**src/rtl/dmem_port_arbiter.sv**
```systemverilog
// Arbiter sharing one single-ported data-memory bus between the core data port
// and the I-cache refill engine. Define DMEM_ARB_DATA_PRIORITY_EN for fixed data priority.
module dmem_port_arbiter #(
  parameter int BURST_LEN = 4,
  parameter int ADDR_W    = 32
) (
  input  logic              clk,
  input  logic              rst_n,
  input  logic              d_req_valid,
  input  logic              d_req_we,
  input  logic [ADDR_W-1:0] d_req_addr,
  input  logic [31:0]       d_req_wdata,
  input  logic [3:0]        d_req_be,
  output logic              d_req_ready,
  output logic              d_rsp_valid,
  output logic [31:0]       d_rsp_rdata,
  output logic              d_stall,
  input  logic              i_req_valid,
  input  logic [ADDR_W-1:0] i_req_addr,
  output logic              i_req_ready,
  output logic              i_rsp_valid,
  output logic [31:0]       i_rsp_rdata,
  output logic              i_rsp_last,
  output logic              mem_req_valid,
  input  logic              mem_req_ready,
  output logic              mem_req_we,
  output logic [ADDR_W-1:0] mem_req_addr,
  output logic [31:0]       mem_req_wdata,
  output logic [3:0]        mem_req_be,
  input  logic              mem_rsp_valid,
  input  logic [31:0]       mem_rsp_rdata
);

  localparam int BEAT_W = $clog2(BURST_LEN);
  localparam logic [BEAT_W-1:0] LAST_BEAT = BEAT_W'(BURST_LEN - 1);

  typedef enum logic [2:0] {
    IDLE    = 3'd0,
    D_ISSUE = 3'd1,
    D_WAIT  = 3'd2,
    I_ISSUE = 3'd3,
    I_WAIT  = 3'd4
  } state_t;

  state_t            state_r;
  logic [BEAT_W-1:0] beat_r;
  logic [ADDR_W-1:0] addr_r;
  logic              we_r;
  logic [31:0]       wdata_r;
  logic [3:0]        be_r;
  logic              store_done_r;
  logic              grant_d_s;
  logic              grant_i_s;

`ifdef DMEM_ARB_DATA_PRIORITY_EN
  // Grant selection: data always wins, refill only when data is absent
  always_comb begin
    grant_d_s = 1'b0;
    grant_i_s = 1'b0;
    if (state_r == IDLE) begin
      grant_d_s = d_req_valid;
      grant_i_s = i_req_valid & ~d_req_valid;
    end else begin
      grant_d_s = 1'b0;
      grant_i_s = 1'b0;
    end
  end
`else
  logic rr_last_instr_r;

  // Grant selection: round-robin on contention, immediate grant otherwise
  always_comb begin
    grant_d_s = 1'b0;
    grant_i_s = 1'b0;
    if (state_r == IDLE) begin
      if (d_req_valid && i_req_valid) begin
        grant_d_s = rr_last_instr_r;
        grant_i_s = ~rr_last_instr_r;
      end else begin
        grant_d_s = d_req_valid;
        grant_i_s = i_req_valid;
      end
    end else begin
      grant_d_s = 1'b0;
      grant_i_s = 1'b0;
    end
  end

  // Round-robin history; reset to INSTR so the first contention goes to data
  always_ff @(posedge clk or negedge rst_n) begin
    if (!rst_n) begin
      rr_last_instr_r <= 1'b1;
    end else if (grant_d_s) begin
      rr_last_instr_r <= 1'b0;
    end else if (grant_i_s) begin
      rr_last_instr_r <= 1'b1;
    end else begin
      rr_last_instr_r <= rr_last_instr_r;
    end
  end
`endif

  // Transaction sequencer: capture the winner, issue beats, track the burst
  always_ff @(posedge clk or negedge rst_n) begin
    if (!rst_n) begin
      state_r      <= IDLE;
      beat_r       <= '0;
      addr_r       <= '0;
      we_r         <= 1'b0;
      wdata_r      <= 32'h0000_0000;
      be_r         <= 4'b0000;
      store_done_r <= 1'b0;
    end else begin
      store_done_r <= 1'b0;
      case (state_r)
        IDLE: begin
          if (grant_d_s) begin
            addr_r  <= d_req_addr;
            we_r    <= d_req_we;
            wdata_r <= d_req_we ? d_req_wdata : 32'h0000_0000;
            be_r    <= d_req_we ? d_req_be : 4'b0000;
            state_r <= D_ISSUE;
          end else if (grant_i_s) begin
            addr_r  <= i_req_addr;
            we_r    <= 1'b0;
            wdata_r <= 32'h0000_0000;
            be_r    <= 4'b0000;
            beat_r  <= '0;
            state_r <= I_ISSUE;
          end else begin
            state_r <= IDLE;
          end
        end
        D_ISSUE: begin
          if (mem_req_ready) begin
            // Stores get no memory response, so complete them locally
            if (we_r) begin
              store_done_r <= 1'b1;
              state_r      <= IDLE;
            end else begin
              state_r <= D_WAIT;
            end
          end else begin
            state_r <= D_ISSUE;
          end
        end
        D_WAIT: begin
          if (mem_rsp_valid) begin
            state_r <= IDLE;
          end else begin
            state_r <= D_WAIT;
          end
        end
        I_ISSUE: begin
          if (mem_req_ready) begin
            state_r <= I_WAIT;
          end else begin
            state_r <= I_ISSUE;
          end
        end
        I_WAIT: begin
          if (mem_rsp_valid) begin
            if (beat_r == LAST_BEAT) begin
              beat_r  <= '0;
              state_r <= IDLE;
            end else begin
              beat_r  <= beat_r + 1'b1;
              state_r <= I_ISSUE;
            end
          end else begin
            state_r <= I_WAIT;
          end
        end
        default: begin
          state_r <= IDLE;
        end
      endcase
    end
  end

  // Port outputs decoded from state and the captured request fields
  always_comb begin
    d_req_ready   = grant_d_s;
    i_req_ready   = grant_i_s;
    mem_req_valid = 1'b0;
    mem_req_we    = 1'b0;
    mem_req_addr  = '0;
    mem_req_wdata = 32'h0000_0000;
    mem_req_be    = 4'b0000;
    d_rsp_valid   = store_done_r;
    d_rsp_rdata   = 32'h0000_0000;
    i_rsp_valid   = 1'b0;
    i_rsp_rdata   = 32'h0000_0000;
    i_rsp_last    = 1'b0;
    d_stall       = d_req_valid | store_done_r;
    case (state_r)
      D_ISSUE: begin
        mem_req_valid = 1'b1;
        mem_req_we    = we_r;
        mem_req_addr  = addr_r;
        mem_req_wdata = wdata_r;
        mem_req_be    = be_r;
        d_stall       = 1'b1;
      end
      D_WAIT: begin
        d_stall = 1'b1;
        if (mem_rsp_valid) begin
          d_rsp_valid = 1'b1;
          d_rsp_rdata = mem_rsp_rdata;
        end else begin
          d_rsp_valid = 1'b0;
        end
      end
      I_ISSUE: begin
        mem_req_valid = 1'b1;
        mem_req_addr  = {addr_r[ADDR_W-1:BEAT_W+2], beat_r, 2'b00};
      end
      I_WAIT: begin
        if (mem_rsp_valid) begin
          i_rsp_valid = 1'b1;
          i_rsp_rdata = mem_rsp_rdata;
          i_rsp_last  = (beat_r == LAST_BEAT);
        end else begin
          i_rsp_valid = 1'b0;
        end
      end
      default: begin
        mem_req_valid = 1'b0;
      end
    endcase
  end

endmodule

```
**config.mk**
```make
export PLATFORM = ihp-sg13g2
export DESIGN_NAME = dmem_port_arbiter
export DESIGN_NICKNAME = d
export VERILOG_FILES = /design/src/rtl/dmem_port_arbiter.sv
export SDC_FILE = /design/constraint.sdc
export NUM_CORES = 1
export LEC_CHECK = 0
export ABC_AREA = 1
export BUFFER_PORTS_ARGS = -buffer_cell sg13g2_buf_2
export CORE_MARGIN = 24
export CORE_UTILIZATION = 43
export DETAILED_ROUTE_END_ITERATION = 7
export PLACE_DENSITY = 0.85
export SYNTH_ARGS = -nofsm -noshare
export SYNTH_HDL_FRONTEND = slang
export SYNTH_SLANG_ARGS = --single-unit
```
**constraint.sdc**
```tcl
create_clock -name clk -period 0.95 [get_ports clk]
set_input_delay 0.19 -clock clk [delete_from_list [all_inputs] [get_ports clk]]
set_output_delay 0.19 -clock clk [all_outputs]
set_load 0.02 [all_outputs]
```
**ihp-sg13g2_excerpts/config.mk**
```make
# Some lines of ihp-sg13g2/config.mk
# The design's config.mk overrides what is set with ?=.
export DONT_USE_CELLS += \
sg13g2_lgcp_1 \
sg13g2_sighold \
sg13g2_slgcp_1 \
sg13g2_dfrbp_2
export CORE_MARGIN ?= 17.5
export PLACE_DENSITY ?= 0.65
export MIN_ROUTING_LAYER    ?= Metal2
export MAX_ROUTING_LAYER    ?= Metal5
```
**ihp-sg13g2_excerpts/tech.lef**
```lef
# Some lines of ihp-sg13g2/lef/sg13g2_tech.lef
LAYER Metal1
  TYPE ROUTING ;
  DIRECTION HORIZONTAL ;
  PITCH 0.42 ;
  WIDTH 0.16 ;
END Metal1
LAYER Metal2
  TYPE ROUTING ;
  DIRECTION VERTICAL ;
  PITCH 0.48 ;
  WIDTH 0.20 ;
END Metal2
LAYER Metal3
  TYPE ROUTING ;
  DIRECTION HORIZONTAL ;
  PITCH 0.42 ;
  WIDTH 0.20 ;
END Metal3
LAYER Metal4
  TYPE ROUTING ;
  DIRECTION VERTICAL ;
  PITCH 0.48 ;
  WIDTH 0.20 ;
END Metal4
LAYER Metal5
  TYPE ROUTING ;
  DIRECTION HORIZONTAL ;
  PITCH 0.42 ;
  WIDTH 0.20 ;
END Metal5
# Some lines of ihp-sg13g2/lef/sg13g2_stdcell.lef
SITE CoreSite
  CLASS CORE ;
  SIZE 0.48 BY 3.78 ;
END CoreSite
```
**ihp-sg13g2_excerpts/setRC.tcl**
```tcl
# Some lines of ihp-sg13g2/setRC.tcl
# kohm/um and pF/um, for estimates until the routed wires are extracted.
set_layer_rc -layer Metal2 -resistance 2.53519E-03 -capacitance 1.69121E-04
set_layer_rc -layer Metal3 -resistance 1.54329E-03 -capacitance 1.82832E-04
set_layer_rc -layer Metal4 -resistance 6.31424E-04 -capacitance 1.66454E-04
set_layer_rc -layer Metal5 -resistance 6.84051E-04 -capacitance 8.57431E-05
set_wire_rc -signal -resistance 2.07259E-03 -capacitance 1.73072E-04
set_wire_rc -clock -resistance 2.48603E-03 -capacitance 1.44812E-04
```
**ihp-sg13g2_excerpts/cells.lib**
```liberty
/* Excerpt of the cell library that the flow read, with its values unchanged. Cells: for some kinds
   of gate, the type with the most total area after synthesis (run 1). Some cells of the worst setup
   path after layout (run 1) are included. Some of that path's arcs have their delay table, in full.
   Other cells, attributes and tables are omitted. */
/* ihp-sg13g2/lib/sg13g2_stdcell_typ_1p20V_25C.lib */
library (sg13g2_stdcell_typ_1p20V_25C) {
  delay_model : table_lookup;
  capacitive_load_unit (1,pf);
  leakage_power_unit : "1pW";
  time_unit : "1ns";
  voltage_unit : "1V";
  nom_temperature : 25;
  nom_voltage : 1.2;
  operating_conditions (sg13g2_stdcell_typ_1p20V_25C) {
    process : 1;
    temperature : 25;
    voltage : 1.2;
  }
  lu_table_template (TIMING_DELAY_7x7ds1) {
    variable_1 : input_net_transition;
    variable_2 : total_output_net_capacitance;
  }
  cell (sg13g2_buf_8) {
    area : 23.5872;
    pin (X) {
      direction : "output";
      function : "A";
      timing () {
        related_pin : "A";
        timing_sense : positive_unate;
        timing_type : combinational;
        cell_rise (TIMING_DELAY_7x7ds1) {
          index_1 ("0.0186, 0.0966, 0.174, 0.3294, 0.6408, 1.263, 2.5074");
          index_2 ("0.001, 0.1872, 0.312, 0.5184, 0.864, 1.44, 2.4");
          values ( \
            "0.0558704, 0.128711, 0.172578, 0.244419, 0.365035, 0.565099, 0.898737", \
            "0.0936785, 0.167695, 0.211413, 0.283443, 0.403843, 0.604508, 0.938082", \
            "0.118276, 0.194256, 0.23788, 0.309986, 0.430223, 0.630608, 0.964049", \
            "0.153844, 0.234287, 0.277558, 0.348997, 0.468887, 0.668695, 1.00243", \
            "0.202884, 0.292883, 0.335451, 0.406911, 0.526009, 0.725633, 1.05896", \
            "0.269509, 0.377137, 0.419155, 0.489546, 0.608051, 0.806617, 1.13888", \
            "0.359444, 0.487487, 0.536873, 0.606497, 0.725066, 0.923544, 1.25452" \
          );
        }
      }
    }
    pin (A) {
      direction : "input";
      capacitance : 0.00856578;
      rise_capacitance : 0.00870885;
      fall_capacitance : 0.00842272;
    }
  }
  cell (sg13g2_dfrbpq_1) {
    area : 48.9888;
    cell_leakage_power : 510.516;
    pin (Q) {
      direction : "output";
      function : "IQ";
    }
    pin (CLK) {
      direction : "input";
      capacitance : 0.00276968;
      rise_capacitance : 0.00296935;
      fall_capacitance : 0.00253673;
    }
    pin (D) {
      direction : "input";
      capacitance : 0.00141962;
      rise_capacitance : 0.00140953;
      fall_capacitance : 0.00142972;
    }
    pin (RESET_B) {
      direction : "input";
      capacitance : 0.00508666;
      rise_capacitance : 0.00509659;
      fall_capacitance : 0.00507838;
    }
    ff (IQ,IQN) {
      clear : "RESET_B'";
      clocked_on : "CLK";
      next_state : "D";
    }
  }
  cell (sg13g2_inv_1) {
    area : 5.4432;
    cell_leakage_power : 63.0032;
    pin (Y) {
      direction : "output";
      function : "!(A)";
    }
    pin (A) {
      direction : "input";
      capacitance : 0.00286745;
      rise_capacitance : 0.0029192;
      fall_capacitance : 0.00281571;
    }
  }
  cell (sg13g2_inv_4) {
    area : 10.8864;
    pin (Y) {
      direction : "output";
      function : "!(A)";
      timing () {
        related_pin : "A";
        timing_sense : negative_unate;
        timing_type : combinational;
        cell_fall (TIMING_DELAY_7x7ds1) {
          index_1 ("0.0186, 0.0966, 0.174, 0.3294, 0.6408, 1.263, 2.5074");
          index_2 ("0.001, 0.0936, 0.156, 0.2592, 0.432, 0.72, 1.2");
          values ( \
            "0.0162646, 0.0721143, 0.106943, 0.164463, 0.260761, 0.421334, 0.688736", \
            "0.0319803, 0.117677, 0.155566, 0.214491, 0.310953, 0.471342, 0.73874", \
            "0.0399339, 0.151627, 0.196367, 0.260684, 0.359729, 0.520436, 0.787565", \
            "0.0498548, 0.202455, 0.260076, 0.338028, 0.4494, 0.616963, 0.884761", \
            "0.0632911, 0.277363, 0.355427, 0.458509, 0.59727, 0.791468, 1.07765", \
            "0.0809626, 0.381209, 0.492814, 0.63427, 0.822692, 1.06998, 1.41155", \
            "0.10351, 0.516585, 0.67809, 0.883321, 1.14304, 1.48649, 1.93155" \
          );
        }
      }
    }
    pin (A) {
      direction : "input";
      capacitance : 0.0112211;
      rise_capacitance : 0.0114223;
      fall_capacitance : 0.0110198;
    }
  }
  cell (sg13g2_nand2_1) {
    area : 7.2576;
    cell_leakage_power : 81.2456;
    pin (Y) {
      direction : "output";
      function : "!(A*B)";
    }
    pin (A) {
      direction : "input";
      capacitance : 0.00288593;
      rise_capacitance : 0.00292764;
      fall_capacitance : 0.00284422;
    }
    pin (B) {
      direction : "input";
      capacitance : 0.00297812;
      rise_capacitance : 0.00309603;
      fall_capacitance : 0.0028602;
    }
  }
  cell (sg13g2_nor2_2) {
    area : 10.8864;
    pin (Y) {
      direction : "output";
      function : "!(A+B)";
      timing () {
        related_pin : "A";
        timing_sense : negative_unate;
        timing_type : combinational;
        cell_rise (TIMING_DELAY_7x7ds1) {
          index_1 ("0.0186, 0.0966, 0.174, 0.3294, 0.6408, 1.263, 2.5074");
          index_2 ("0.001, 0.0234, 0.039, 0.0648, 0.108, 0.18, 0.3");
          values ( \
            "0.0393946, 0.106203, 0.15156, 0.226241, 0.351065, 0.55913, 0.905332", \
            "0.0627281, 0.136898, 0.183051, 0.258155, 0.383367, 0.591488, 0.938075", \
            "0.0745904, 0.16073, 0.209575, 0.286174, 0.411712, 0.620061, 0.966714", \
            "0.0886413, 0.198483, 0.254663, 0.338018, 0.468399, 0.678387, 1.02547", \
            "0.103554, 0.253653, 0.325128, 0.424193, 0.570256, 0.792368, 1.14477", \
            "0.12346, 0.326083, 0.422011, 0.551189, 0.728166, 0.984079, 1.36435", \
            "0.151259, 0.4223, 0.551574, 0.725507, 0.961217, 1.27751, 1.72753" \
          );
        }
      }
    }
    pin (A) {
      direction : "input";
      capacitance : 0.00580332;
      rise_capacitance : 0.0057576;
      fall_capacitance : 0.00584904;
    }
    pin (B) {
      direction : "input";
      capacitance : 0.00560432;
      rise_capacitance : 0.00575112;
      fall_capacitance : 0.00545751;
    }
  }
  cell (sg13g2_nor2b_1) {
    area : 9.072;
    cell_leakage_power : 130.258;
    pin (Y) {
      direction : "output";
      function : "!(A+!B_N)";
    }
    pin (A) {
      direction : "input";
      capacitance : 0.00292348;
      rise_capacitance : 0.00299738;
      fall_capacitance : 0.00284958;
    }
    pin (B_N) {
      direction : "input";
      capacitance : 0.00226593;
      rise_capacitance : 0.00229613;
      fall_capacitance : 0.00223574;
    }
  }
}
```
### Word-level counts from Yosys, hierarchy flattened

Cells that the tools add are included.
W data, S select, Z words.

* $add $sub $neg: 1
* equality and inequality tests: 8
* mux-type cells: 47
* bitwise logic cells: 2
* reductions and logical operators: 8

Operators with widths (number)
* $mux W32: 9
* $pmux W32 S2: 1
* $mux W1: 19
* $mux W2: 9
* $mux W4: 4
* $pmux W3 S5: 1
* $mux W3: 3
* $eq A3 B2 Y1 const B: 2
* $ne A2 B2 Y1 const B: 3
* $pmux W2 S2: 1
* $reduce_and A4 Y1: 1
* $reduce_bool A2 Y1: 2
* $reduce_or A2 Y1: 2
* $eq A3 B1 Y1 const B: 1
* $eq A3 B3 Y1 const B: 1
* $logic_not A3 Y1: 1
* $add A2 B1 Y2 const B: 1
* $eq A2 B2 Y1 const B: 1
* $reduce_and A2 Y1: 1
* $logic_and A1 B1 Y1: 1
* $not A1 Y1: 1
* $or A1 B1 Y1: 1

* bits in registers: 76
* bits of input ports: 139
* output and inout bits: 140
* logic and storage cells: 74

### Depth between registers and ports, before layout

Gate-level depths: netlist (run 1).

* word-level depth: 6
* mapped depth: 9
* gate-level depth less buffers: 7

### Worst setup path after synthesis (run 1)

OpenSTA, ideal clock, no wires.

* kind: reg2out
* start point: register state_r[1]
* end point: output port i_rsp_rdata[10]
* data arrival time: 888 ps
* data required time: 760 ps
* setup slack: -128 ps
* cell stages (with the launch flop): 7
* path buffers: 1
* cells stage by stage: dfrbpq_1 -> nor2_1 -> nand2_1 -> nor2_2 -> inv_1 -> buf_2 -> nor2_1

* longest elaborated chain between the ends: 2

RTL lines
* from (decl): line 45 `state_t state_r;`
* from (signal assigned): line 106 `state_r <= IDLE;`
* from (signal assigned): line 122 `state_r <= D_ISSUE;`
* from (signal assigned): line 129 `state_r <= I_ISSUE;`
* $eq A3 B3 Y1: line 196 `case (state_r)`
* $mux W32: line 196
* to (decl): line 22 `output logic [31:0] i_rsp_rdata,`

No other way between the ends.

### Final worst setup path (run 1)

* start point: register state_r[0]
* end point: output port i_rsp_rdata[11]

The elaborated chain is that of the path after synthesis.

### Cells and area after synthesis (run 1), for the excerpt's cell types

Instances and area
* dfrbpq_1: number 76, area of all instances 3723.1 um^2
* nand2_1: number 178, area of all instances 1291.9 um^2
* nor2b_1: number 67, area of all instances 607.8 um^2
* inv_1: number 85, area of all instances 462.7 um^2
* buf_8: number 8, area of all instances 188.7 um^2
* nor2_2: number 1, area of all instances 10.9 um^2
* types not in the excerpt (13): number 228, area of all instances 1961.3 um^2
* all cells: number 643, area of all instances 8246.4 um^2

### Slew, load and delay along the final worst setup path (run 1)

With extracted wires. A load is pins plus wire; the timer also models wire resistance, so a delay can differ from the table's value at that load.

* kind: reg2out
* launch clock arrival: 0.3346 ns

Arcs
* dfrbpq_2: pins CLK to Q, edge in and out rise to fall, input wire delay 0.0000 ns, slew at the input 0.0381 ns, load 0.0206 pF, arc delay 0.2026 ns, arrival at the output 0.5372 ns
* buf_2: pins A to X, edge in and out fall to fall, input wire delay 0.0003 ns, slew at the input 0.0441 ns, load 0.0069 pF, arc delay 0.0809 ns, arrival at the output 0.6185 ns
* nor2_2: pins A to Y, edge in and out fall to rise, input wire delay 0.0001 ns, slew at the input 0.0246 ns, load 0.0096 pF, arc delay 0.0669 ns, arrival at the output 0.6855 ns
* nand2_2: pins A to Y, edge in and out rise to fall, input wire delay 0.0001 ns, slew at the input 0.0554 ns, load 0.0184 pF, arc delay 0.0792 ns, arrival at the output 0.7648 ns
* nor2_2: pins A to Y, edge in and out fall to rise, input wire delay 0.0005 ns, slew at the input 0.0694 ns, load 0.0206 pF, arc delay 0.1170 ns, arrival at the output 0.8823 ns
* inv_4: pins A to Y, edge in and out rise to fall, input wire delay 0.0003 ns, slew at the input 0.1054 ns, load 0.0771 pF, arc delay 0.1046 ns, arrival at the output 0.9873 ns
* buf_8: pins A to X, edge in and out fall to fall, input wire delay 0.0016 ns, slew at the input 0.0874 ns, load 0.0509 pF, arc delay 0.1135 ns, arrival at the output 1.1023 ns
* nor2_2: pins B to Y, edge in and out fall to rise, input wire delay 0.0006 ns, slew at the input 0.0352 ns, load 0.0166 pF, arc delay 0.0846 ns, arrival at the output 1.1874 ns
* buf_8: pins A to X, edge in and out rise to rise, input wire delay 0.0004 ns, slew at the input 0.0852 ns, load 0.0308 pF, arc delay 0.0998 ns, arrival at the output 1.2876 ns

* data arrival time: 1.2884 ns
* data required time: 0.7600 ns
* setup slack: -0.5284 ns

==> qor.yml, run 1 <==
status: "finished with violations"
violations: "fanout limit, setup timing"
max_slew_margin: 0.900
ios: 279
yosysSeqAreaShare: 0.451
die-height_microns: 186
drv_slew: 0
ys_warn_count: 1
clock-sinks: 76
syn-instance-count: 643
cp_max_fo: 7
ant_nets: 0
routed_wl_mm: 32.1
hold_class: "in -> reg"
dpl.hpwl_mm: 21.7
avgSynthCellArea_sq_um: 12.8
crit_slowest_cell: "dfrbpq_2"
metal2_usage: 0.286
fmax_mhz: 676
overflow: 0
rows: 35
crit_type: "reg -> out"
power.leakage_nw: 415
cts_buffers: 17
die_x_microns: 186
worstPathRequired_ps: 760
worstHoldStart: "d_req_wdata[20]"
grtUsagemetal3: 0.145
fillers: 658
grt_pass1_wl_mm: 40.2
grt-busiest-layer: "Metal2"
metal4_usage: 0.00378
grt_max_degree: 17
die_area_sq_mm: 0.0348
worst_pin_slew_ps: 252
fin_crit_ps: 1480
routedWlPerCell_microns: 30.6
vias: 5773
syn2layout_area_growth_pct: 77.7
cts_tree: "built"
design_area_sq_mm: 0.0147
drt_iter0_markers: 413
wl_metal3_mm: 12.2
crit_top_cell: "nor2_2"
start_util: 0.451
drc: 0
rsz0062_at_grt: "true"
place_congestion: 0.585
synthesis.nets: 782
drive_gt1_frac: 0.530
drv_fanout: 1
maxCapViolCount: 0
setup_viol: 215
syn-cell-area_sq_mm: 0.00825
worstSetupEndpointType: "output port"
startpoint: "state_r[0]$_DFF_PN0_"
reg2reg_from: "state_r[1]$_DFF_PN0_"
period_share: 1.56
pwr_density_cell_mw_per_mm2: 1310
start_kind: "flip-flop"
timing.hold.ws_ps: 15.2
clkTransAtPathRegs_ps: 40
placed_cell_area_sq_mm: 0.0116
fin_worst_skew_ps: 6.83
via_per_inst: 5.50
firstDrtPassIters: 4
max-clock-path-buffers: 2
synth_cell_types: 19
timing.final.ws_setup_ps: -528
antenna_found_initial: 0
taps: 0
fin_nets: 1187
hold_viol_final: 0
h-tree-depth: 4
core_sq_mm: 0.0183
cp.arrival_ps: 1290
grt_util_all_layers: 0.105
cts-root-buf: "buf_4"
peakVddDrop_v: 0.0211
metal4_length_mm: 1.90
num_antenna_cells: 0
wl_metal2_mm: 18.1
ys.flop_type: "dfrbpq_1"
clk_latency_ps: 330
grt_pass1_vias: 5392
crit_chain: "buf_2, nor2_2, nand2_2, nor2_2, inv_4, buf_8, nor2_2, buf_8"
numPortBuffers: 278
ys_ff_latch: 76
max_stage_delay_ps: 200
## worst max-delay path: cells and delay by family, from the launching register on
kind	cells	cell delay (ps)
buf+inv	4	390
simple gates	4	350
flops	1	200
## power by group
| group | switching (mW) | internal [mW] |
|---|---|---|
| Combinational | 4.39 | 5.53 |
| Sequential | 0.616 | 6.48 |
| Clock | 0.911 | 1.28 |
## state kept, by name, indices dropped and copies added (netlist names)
name and count:
be_r 4, rr_last_instr_r 1, we_r 1, wdata_r 32, state_r 3, addr_r 32, beat_r 2, store_done_r 1
## metrics by stage
| step | worst slack, ps | TNS (ps) | utilization | power, mW | std cells |
|---|---|---|---|---|---|
| 5_1_grt | -602 | -100600 | 0.801 | 20.0 | 1050 |
| 2_1_floorplan | -43.6 | -3010 | - | 10.8 | 643 |
| 4_1_cts | -435 | -66710 | 0.736 | 17.3 | 1032 |
| 3_3_place_gp | -100 | -11500 | 0.633 | 13.2 | 990 |
| 6_report | -528 | -86240 | 0.801 | 19.2 | 1050 |
| 3_5_place_dp | -164 | -19410 | 0.633 | 13.3 | 990 |
## layout make-up
type	instances	area [sq um]	area share
repair buffers	429	5930	0.405
flip-flops and latches	76	3730	0.254
multi-input cells	439	4080	0.279
inverters	85	499	0.0340
clock inverters	4	21.8	0.00149
clock buffers	17	392	0.0267
## layer usage
| layer | up-vias | part of all wire |
|---|---|---|
| Metal5 | - | 0 |
| Metal1 | 2829 | - |
| Metal4 | 0 | 0.059 |
| Metal2 | 2724 | 0.56 |
| Metal3 | 220 | 0.38 |
## layout by cell type (no fill, tap or decap), types with 3 or more instances in the layout
cell and n:
nand3_1 65, inv_1 85, nor3_2 3, nor2_2 60
nor2b_2 36, buf_4 18, buf_8 105, nor2b_1 31
buf_2 261, o21ai_1 42, dfrbpq_2 3, buf_1 35
a21oi_2 3, dlygate4sd3_1 9, nand2_2 46, dfrbpq_1 73
nand2_1 134, buf_16 18, nor2_1 14
## cell families (layout without fill, tap and decap cells)
| kind of cell | after synthesis | after routing | synth area share |
|---|---|---|---|
| and+or+nand+nor | 390 | 390 | 0.375 |
| buffers and inverters | 128 | 535 | 0.118 |
| DFF | 76 | 76 | 0.451 |
| AOI/OAI and AO/OA | 48 | 48 | 0.0537 |
| xor gates and xnor gates | 1 | 1 | 0.00176 |
## Yosys cell counts, types with 2 or more instances
library cell,n,area share
nor3_1,3,0.0033
nor2b_1,67,0.074
nor2_1,73,0.064
a21oi_1,4,0.0044
buf_1,17,0.015
nand2_2,2,0.0026
buf_2,12,0.013
nand3_1,65,0.072
inv_1,85,0.056
buf_8,8,0.023
buf_4,6,0.011
dfrbpq_1,76,0.45
o21ai_1,42,0.046
nand2_1,178,0.16
## final timing paths
check                                               end  slack, ps  cells past startpoint
worst min register to register   wdata_r[6]$_DFFE_PN0P_        300                      2
min in group asynchronous       wdata_r[19]$_DFFE_PN0P_         90                      1
worst min-delay path            wdata_r[20]$_DFFE_PN0P_         20                      3
worst max register to register  wdata_r[11]$_DFFE_PN0P_       -430                     13
worst max-delay path                    i_rsp_rdata[11]       -530                      8
max in group asynchronous       wdata_r[20]$_DFFE_PN0P_        510                      3
## repair_timing
| item | in CTS | in global routing |
|---|---|---|
| setup buffers | 22 | 12 |
| hold buffers | 0 | 9 |
| endpoints found under the setup margin | 212 | 215 |
| gates resized for setup | 181 | 131 |
| hold endpoints to repair | 0 | 9 |
| pin swaps | 10 | 8 |
Power figures use the tool's default switching activity.
==> inputs of run 2 (changes only) <==
Settings changed: HOLD_SLACK_MARGIN set to 0.15, PLACE_DENSITY 0.85 to unset, PLACE_DENSITY_LB_ADDON set to 0.12, SLEW_MARGIN set to 0.
==> run 2 against run 1 <==
  * The run still ends with fanout limit, setup timing unresolved
  * Worst hold slack improved by 170 ps
  * Wire length rose by 48%
  * Via count rose by 32%
  * Clock skew fell by 3.5 ps
  * Core utilization rose by 18 points
  * Clock power rose by 5%
  * Critical path depth rose by 9
  * Worst setup slack got worse by 93 ps
  * Critical path type is now reg -> reg
  * Highest routed layer is now Metal5
==> qor.yml, run 2 (synthesis gave the netlist of run 1 again) <==
path_buf_inv: 13  # +9
fin_worst_skew_ps: 3.34  # -3.48 ps
fmax_mhz: 637  # -5.9%
maxCapViolCount: 0  # unchanged
routed_wl_mm: 47.4  # +48%
rows: 35  # unchanged
max-clock-path-buffers: 2  # unchanged
r2r_setup_slack_ps: -620  # -190 ps
hold_class: "in -> async"
firstDrtPassIters: 6  # +2
worstSetupEndpointType: "flip-flop"
crit_top_cell: "buf_1"
final_cell_mix: "buf_2 (223), nand2_2 (153), buf_8 (148), dlygate4sd3_1 (101), inv_1 (82)"
crit_slowest_cell: "dfrbpq_2"
stdcell_count: 1166  # +11%
clkPwrFrac: 0.103  # -0.011
grt_pass1_vias: 6322  # +17%
power.leakage_nw: 353  # -15%
final_common_cell: "buf_2"
internal_power_mw: 14.7  # +11%
clk_latency_ps: 340  # about the same
cp_max_fo: 3  # -4
reg2regPathDepth: 17  # +4
grt_util_all_layers: 0.134  # +0.0294
status: "finished with violations"
pwr_density_cell_mw_per_mm2: 1240  # -5.4%
fin_crit_ps: 1570  # +92.6 ps
drt_iter0_markers: 894  # +120%
place_congestion: 0.600  # +2.6%
worst_pin_slew_ps: 256  # +3.93 ps
violations: "fanout limit, setup timing"
grt_pass1_wl_mm: 50.8  # +26%
p_sw_mw: 7.47  # +26%
syn2layout_area_growth_pct: 117
timing.final.ws_setup_ps: -621  # -92.6 ps
antenna_found_initial: 0  # unchanged
die-height_microns: 186  # unchanged
dpl.hpwl_mm: 22.4  # +3.1%
ant_nets: 0  # unchanged
overflow: 0  # unchanged
ios: 279  # unchanged
max_stage_delay_ps: 200  # about the same
cp-endpoint: "state_r[0]$_DFF_PN0_"
taps: 0  # unchanged
peakVddDrop_v: 0.0166  # -22%
h-tree-depth: 4  # unchanged
start_kind: "flip-flop"
swShare: 0.337  # +0.0290
grt_max_degree: 17  # unchanged
drive_gt1_frac: 0.596  # +0.0656
rsz0062_at_grt: "true"
drv_fanout: 1  # unchanged
pre_cts_ws_ps: -212  # -48.8 ps
vias: 7621  # +32%
clock-sinks: 76  # unchanged
core_sq_mm: 0.0183  # unchanged
reg2reg_from: "state_r[2]$_DFF_PN0_"
reg_top3: "addr_r: 32 flops, wdata_r: 32 flops, be_r: 4 flops"
via_per_inst: 6.54  # +19%
num_antenna_cells: 0  # unchanged
worstPathRequired_ps: 1160  # +400 ps
cp.arrival_ps: 1780  # +490 ps
die_x_microns: 186  # unchanged
numPortBuffers: 278  # unchanged
cts_tree: "built"
die_area_sq_mm: 0.0348  # unchanged
clkTransAtPathRegs_ps: 40  # about the same
dp_cells: 995  # +0.51%
routedWlPerCell_microns: 40.6  # +33%
cpLargestDelayFamily: "buffers and inverters"
setup_viol: 215  # unchanged
cts_buffers: 17  # unchanged
startpoint: "state_r[2]$_DFF_PN0_"
timing.rr.end: "state_r[0]$_DFF_PN0_"
pwr-share-comb: 0.572  # +0.056
drv_slew: 0  # unchanged
final_core_util: 0.978  # +0.177
start_util: 0.451  # unchanged
period_share: 1.65  # +0.0975
crit_type: "reg -> reg"
hold_viol_final: 0  # unchanged
drc: 0  # unchanged
seqPwrFrac: 0.325  # -0.045
max_slew_margin: 0.898  # -0.00157
crit_cells: 17  # +9
fin_nets: 1303  # +9.8%
crit_chain: "inv_1, nand2_2, nor2_2, buf_1, buf_1, buf_1, buf_1, buf_1, buf_1, buf_1, buf_1, buf_1, buf_1, buf_1, buf_1, a21oi_1, nand2_1"
cts-root-buf: "buf_4"
run 2: cell types whose count changed in the layout (fill, tap and decap cells not counted), moves of 9 or more:
cell,before,now
buf_8,105,148
nor2_1,14,2
nand2_2,46,153
nor2_2,60,72
dlygate4sd3_1,9,101
nand2_1,134,27
buf_16,18,32
buf_1,35,49
buf_2,261,223
buf_4,18,9
run 2: cell type report:
class,count,area (sq um)
repair buffers,545,8710
multi-input cells,439,4530
flip-flops and latches,76,3730
inverters,85,504
fillers,149,401
clock buffers,17,392
clock inverters,4,21.8
run 2: worst register-to-register path, stage by stage (launching register included):
cell and delay [ps]:
dfrbpq_2 200, inv_1 50, nand2_2 70, nor2_2 70, buf_1 80, buf_1 70
buf_1 70, buf_1 70, buf_1 70, buf_1 70, buf_1 80, buf_1 90
buf_1 80, buf_1 80, buf_1 70, buf_1 80, a21oi_1 70, nand2_1 70
run 2: stage by stage:
step           instance area (sq um)  TNS (ps)  hold slack (ps)  power (mW)
4_1_cts                        15900    -65180              151        18.2
6_report                       17900    -88440              187        22.2
5_1_grt                        17900   -104000              164        22.9
2_1_floorplan                   8410     -3010              271        10.8
3_5_place_dp                   11800    -15850              287        13.7
3_3_place_gp                   11800    -12890              284        13.5
run 2: what timing repair did:
item / CTS / global route
pin swaps: 31 / 39
setup buffers: 42 / 29
gates resized for setup: 237 / 259
endpoints found under the hold margin: 71 / 0
endpoints found under the setup margin: 209 / 215
hold buffers: 101 / 0
run 2: power by group through the flow:
stage | clock network (mW) | logic, mW | registers [mW]
after floorplan | 0 | 3.98 | 6.83
after global placement | 0 | 6.57 | 6.97
after detailed placement | 0 | 6.71 | 6.99
after CTS | 2.16 | 9.09 | 6.97
after global routing | 2.40 | 13.2 | 7.29
final | 2.29 | 12.7 | 7.21
run 2: routing by layer:
metal	global-route usage	wire, microns
Metal2	0.378	23600
Metal3	0.166	16400
Metal4	0.0197	7320
Metal5	0	75
run 2: worst min-delay path by stage:
stage                                        from                      end
after floorplan                     mem_rsp_valid     state_r[2]$_DFF_PN0_
after global placement    wdata_r[19]$_DFFE_PN0P_  wdata_r[19]$_DFFE_PN0P_
after detailed placement   wdata_r[0]$_DFFE_PN0P_   wdata_r[0]$_DFFE_PN0P_
after CTS                           d_req_addr[8]    addr_r[8]$_DFFE_PN0P_
after global routing                        rst_n         we_r$_DFFE_PN0P_
final                                       rst_n         we_r$_DFFE_PN0P_
==> inputs of run 3 (changes only) <==
Settings changed: MAX_ROUTING_LAYER set to Metal4.
==> run 3 against run 2 <==
  * The run still ends with fanout limit, setup timing unresolved
  * Die area did not move
  * Combinational power barely moved
  * Register-to-register slack got worse by 180 ps
  * Clock power barely moved
  * Fmax fell by 10%
  * Worst setup slack got worse by 180 ps
  * Clock skew rose by 1.8 ps
  * Flip-flop and latch count did not move
  * First-iteration DRC count rose by 2.1%
  * Non-clock buffer count fell by 2
  * Wire length rose by 0.34%
  * Highest routed layer is now Metal4
==> qor.yml, run 3 (synthesis gave the netlist of run 1 again) <==
peakVddDrop_v: 0.0310  # +87%
drive_gt1_frac: 0.591  # -0.00499
worst_pin_slew_ps: 260  # +4.45 ps
clkTransAtPathRegs_ps: 40  # about the same
start_kind: "flip-flop"
numPortBuffers: 278  # unchanged
design_area_sq_mm: 0.0178  # -0.58%
wl_metal2_mm: 24.0  # +1.9%
hold_class: "in -> async"
h-tree-depth: 4  # unchanged
cts-root-buf: "buf_4"
rows: 35  # unchanged
routed_wl_mm: 47.6  # +0.34%
fin_worst_skew_ps: 5.14  # +1.79 ps
reg_top3: "addr_r: 32 flops, wdata_r: 32 flops, be_r: 4 flops"
cts_tree: "built"
fillers: 168  # +13%
fin_nets: 1301  # -0.15%
syn2layout_area_growth_pct: 116
seq_area_sq_mm: 0.00373  # unchanged
crit_type: "reg -> reg"
rsz0062_at_grt: "true"
placed_cell_area_sq_mm: 0.0118  # unchanged
drv_slew: 0  # unchanged
firstDrtPassIters: 5  # -1
clk_latency_ps: 340  # about the same
setup_viol: 215  # unchanged
period_share: 1.84  # +0.185
taps: 0  # unchanged
wl_metal3_mm: 16.9  # +2.7%
crit_top_cell: "buf_1"
antenna_found_initial: 0  # unchanged
routedWlPerCell_microns: 40.9  # +0.51%
power.leakage_nw: 355  # +0.70%
total_power_mw: 22.1  # -0.39%
crit_chain: "inv_1, nand2_2, nor2_2, buf_1, buf_1, buf_1, buf_1, buf_1, buf_1, buf_1, buf_1, buf_1, buf_1, buf_1, buf_1, a21oi_1, nand2_1"
max-clock-path-buffers: 2  # unchanged
cp_max_fo: 3  # unchanged
final_cell_mix: "buf_2 (223), nand2_2 (153), buf_8 (143), dlygate4sd3_1 (101), inv_1 (82)"
pwr_density_cell_mw_per_mm2: 1240  # +0.19%
ios: 279  # unchanged
final_common_cell: "buf_2"
status: "finished with violations"
via_per_inst: 6.54  # +0.13%
num_antenna_cells: 0  # unchanged
timing.final.ws_setup_ps: -796  # -175 ps
grt_pass1_wl_mm: 51.0  # +0.37%
crit_slowest_cell: "dfrbpq_2"
clock-sinks: 76  # unchanged
violations: "fanout limit, setup timing"
worstSetupEndpointType: "flip-flop"
max_slew_margin: 0.896  # -0.00177
grt_util_all_layers: 0.186  # +0.0516
grt_pass1_vias: 6365  # +0.68%
place_congestion: 0.752  # +25%
cts_buffers: 17  # unchanged
die_area_sq_mm: 0.0348  # unchanged
dp_cells: 995  # unchanged
vias: 7618  # -0.039%
cpLargestDelayFamily: "buffers and inverters"
maxCapViolCount: 0  # unchanged
max_stage_delay_ps: 200  # about the same
dpl.hpwl_mm: 22.4  # unchanged
path_buf_inv: 13  # unchanged
overflow: 0  # unchanged
die_x_microns: 186  # unchanged
cp.arrival_ps: 1960  # +180 ps
fmax_mhz: 573  # -10%
drt_iter0_markers: 913  # +2.1%
hold_viol_final: 0  # unchanged
drv_fanout: 1  # unchanged
worstPathRequired_ps: 1160  # about the same
core_sq_mm: 0.0183  # unchanged
ant_nets: 0  # unchanged
drc: 0  # unchanged
pre_cts_ws_ps: -212  # unchanged
grt_max_degree: 17  # unchanged
stdcell_count: 1164  # -0.17%
metal4_length_mm: 6.67  # -9.0%
start_util: 0.451  # unchanged
die-height_microns: 186  # unchanged
multi_input_area_sq_mm: 0.00453  # -0.16%
fin_crit_ps: 1750  # +175 ps
-- run 3: cell type report --
cell class,count,area share
Clock inverter,4,0.00122
Timing Repair Buffer,543,0.484
Inverter,85,0.0284
Multi-Input combinational cell,439,0.254
Clock buffer,17,0.0220
Sequential cell,76,0.210
-- run 3: stage by stage --
step	hold slack (ps)	utilization	TNS, ps
after detailed placement	287	0.647	-15850
after floorplan	271	-	-3010
after global placement	284	0.647	-12890
after CTS	151	0.869	-65180
final	197	0.972	-92430
after global routing	168	0.972	-104540
-- run 3: final timing paths --
kind	startpoint	to	slack [ps]	cells after the start
setup / recovery	state_r[2]$_DFF_PN0_	state_r[0]$_DFF_PN0_	-800	17
hold / removal	rst_n	we_r$_DFFE_PN0P_	200	2
setup reg to reg	state_r[2]$_DFF_PN0_	state_r[0]$_DFF_PN0_	-800	17
hold reg to reg	addr_r[17]$_DFFE_PN0P_	addr_r[17]$_DFFE_PN0P_	310	2
max in group asynchronous	rst_n	beat_r[0]$_DFFE_PN0P_	490	3
min in group clk	d_req_addr[8]	addr_r[8]$_DFFE_PN0P_	240	5
-- run 3: layer usage --
metal	track usage	share of wire	up-vias
Metal1	-	-	3056
Metal2	0.372	0.51	3767
Metal5	-	0	-
Metal4	0.0240	0.14	0
Metal3	0.167	0.35	795
-- run 3: report_power, final --
group	internal (mW)	switching, mW	total (mW)
Combinational	6.82	5.77	12.6
Sequential	6.48	0.729	7.21
Clock	1.28	1.01	2.30
Total	14.6	7.51	22.1
-- run 3: timing repair --
action,4_1_cts,5_1_grt
endpoints found under the setup margin,209,215
gates resized for setup,237,248
hold endpoints to repair,71,0
pin swaps,31,35
hold buffers,101,0
setup buffers,42,26
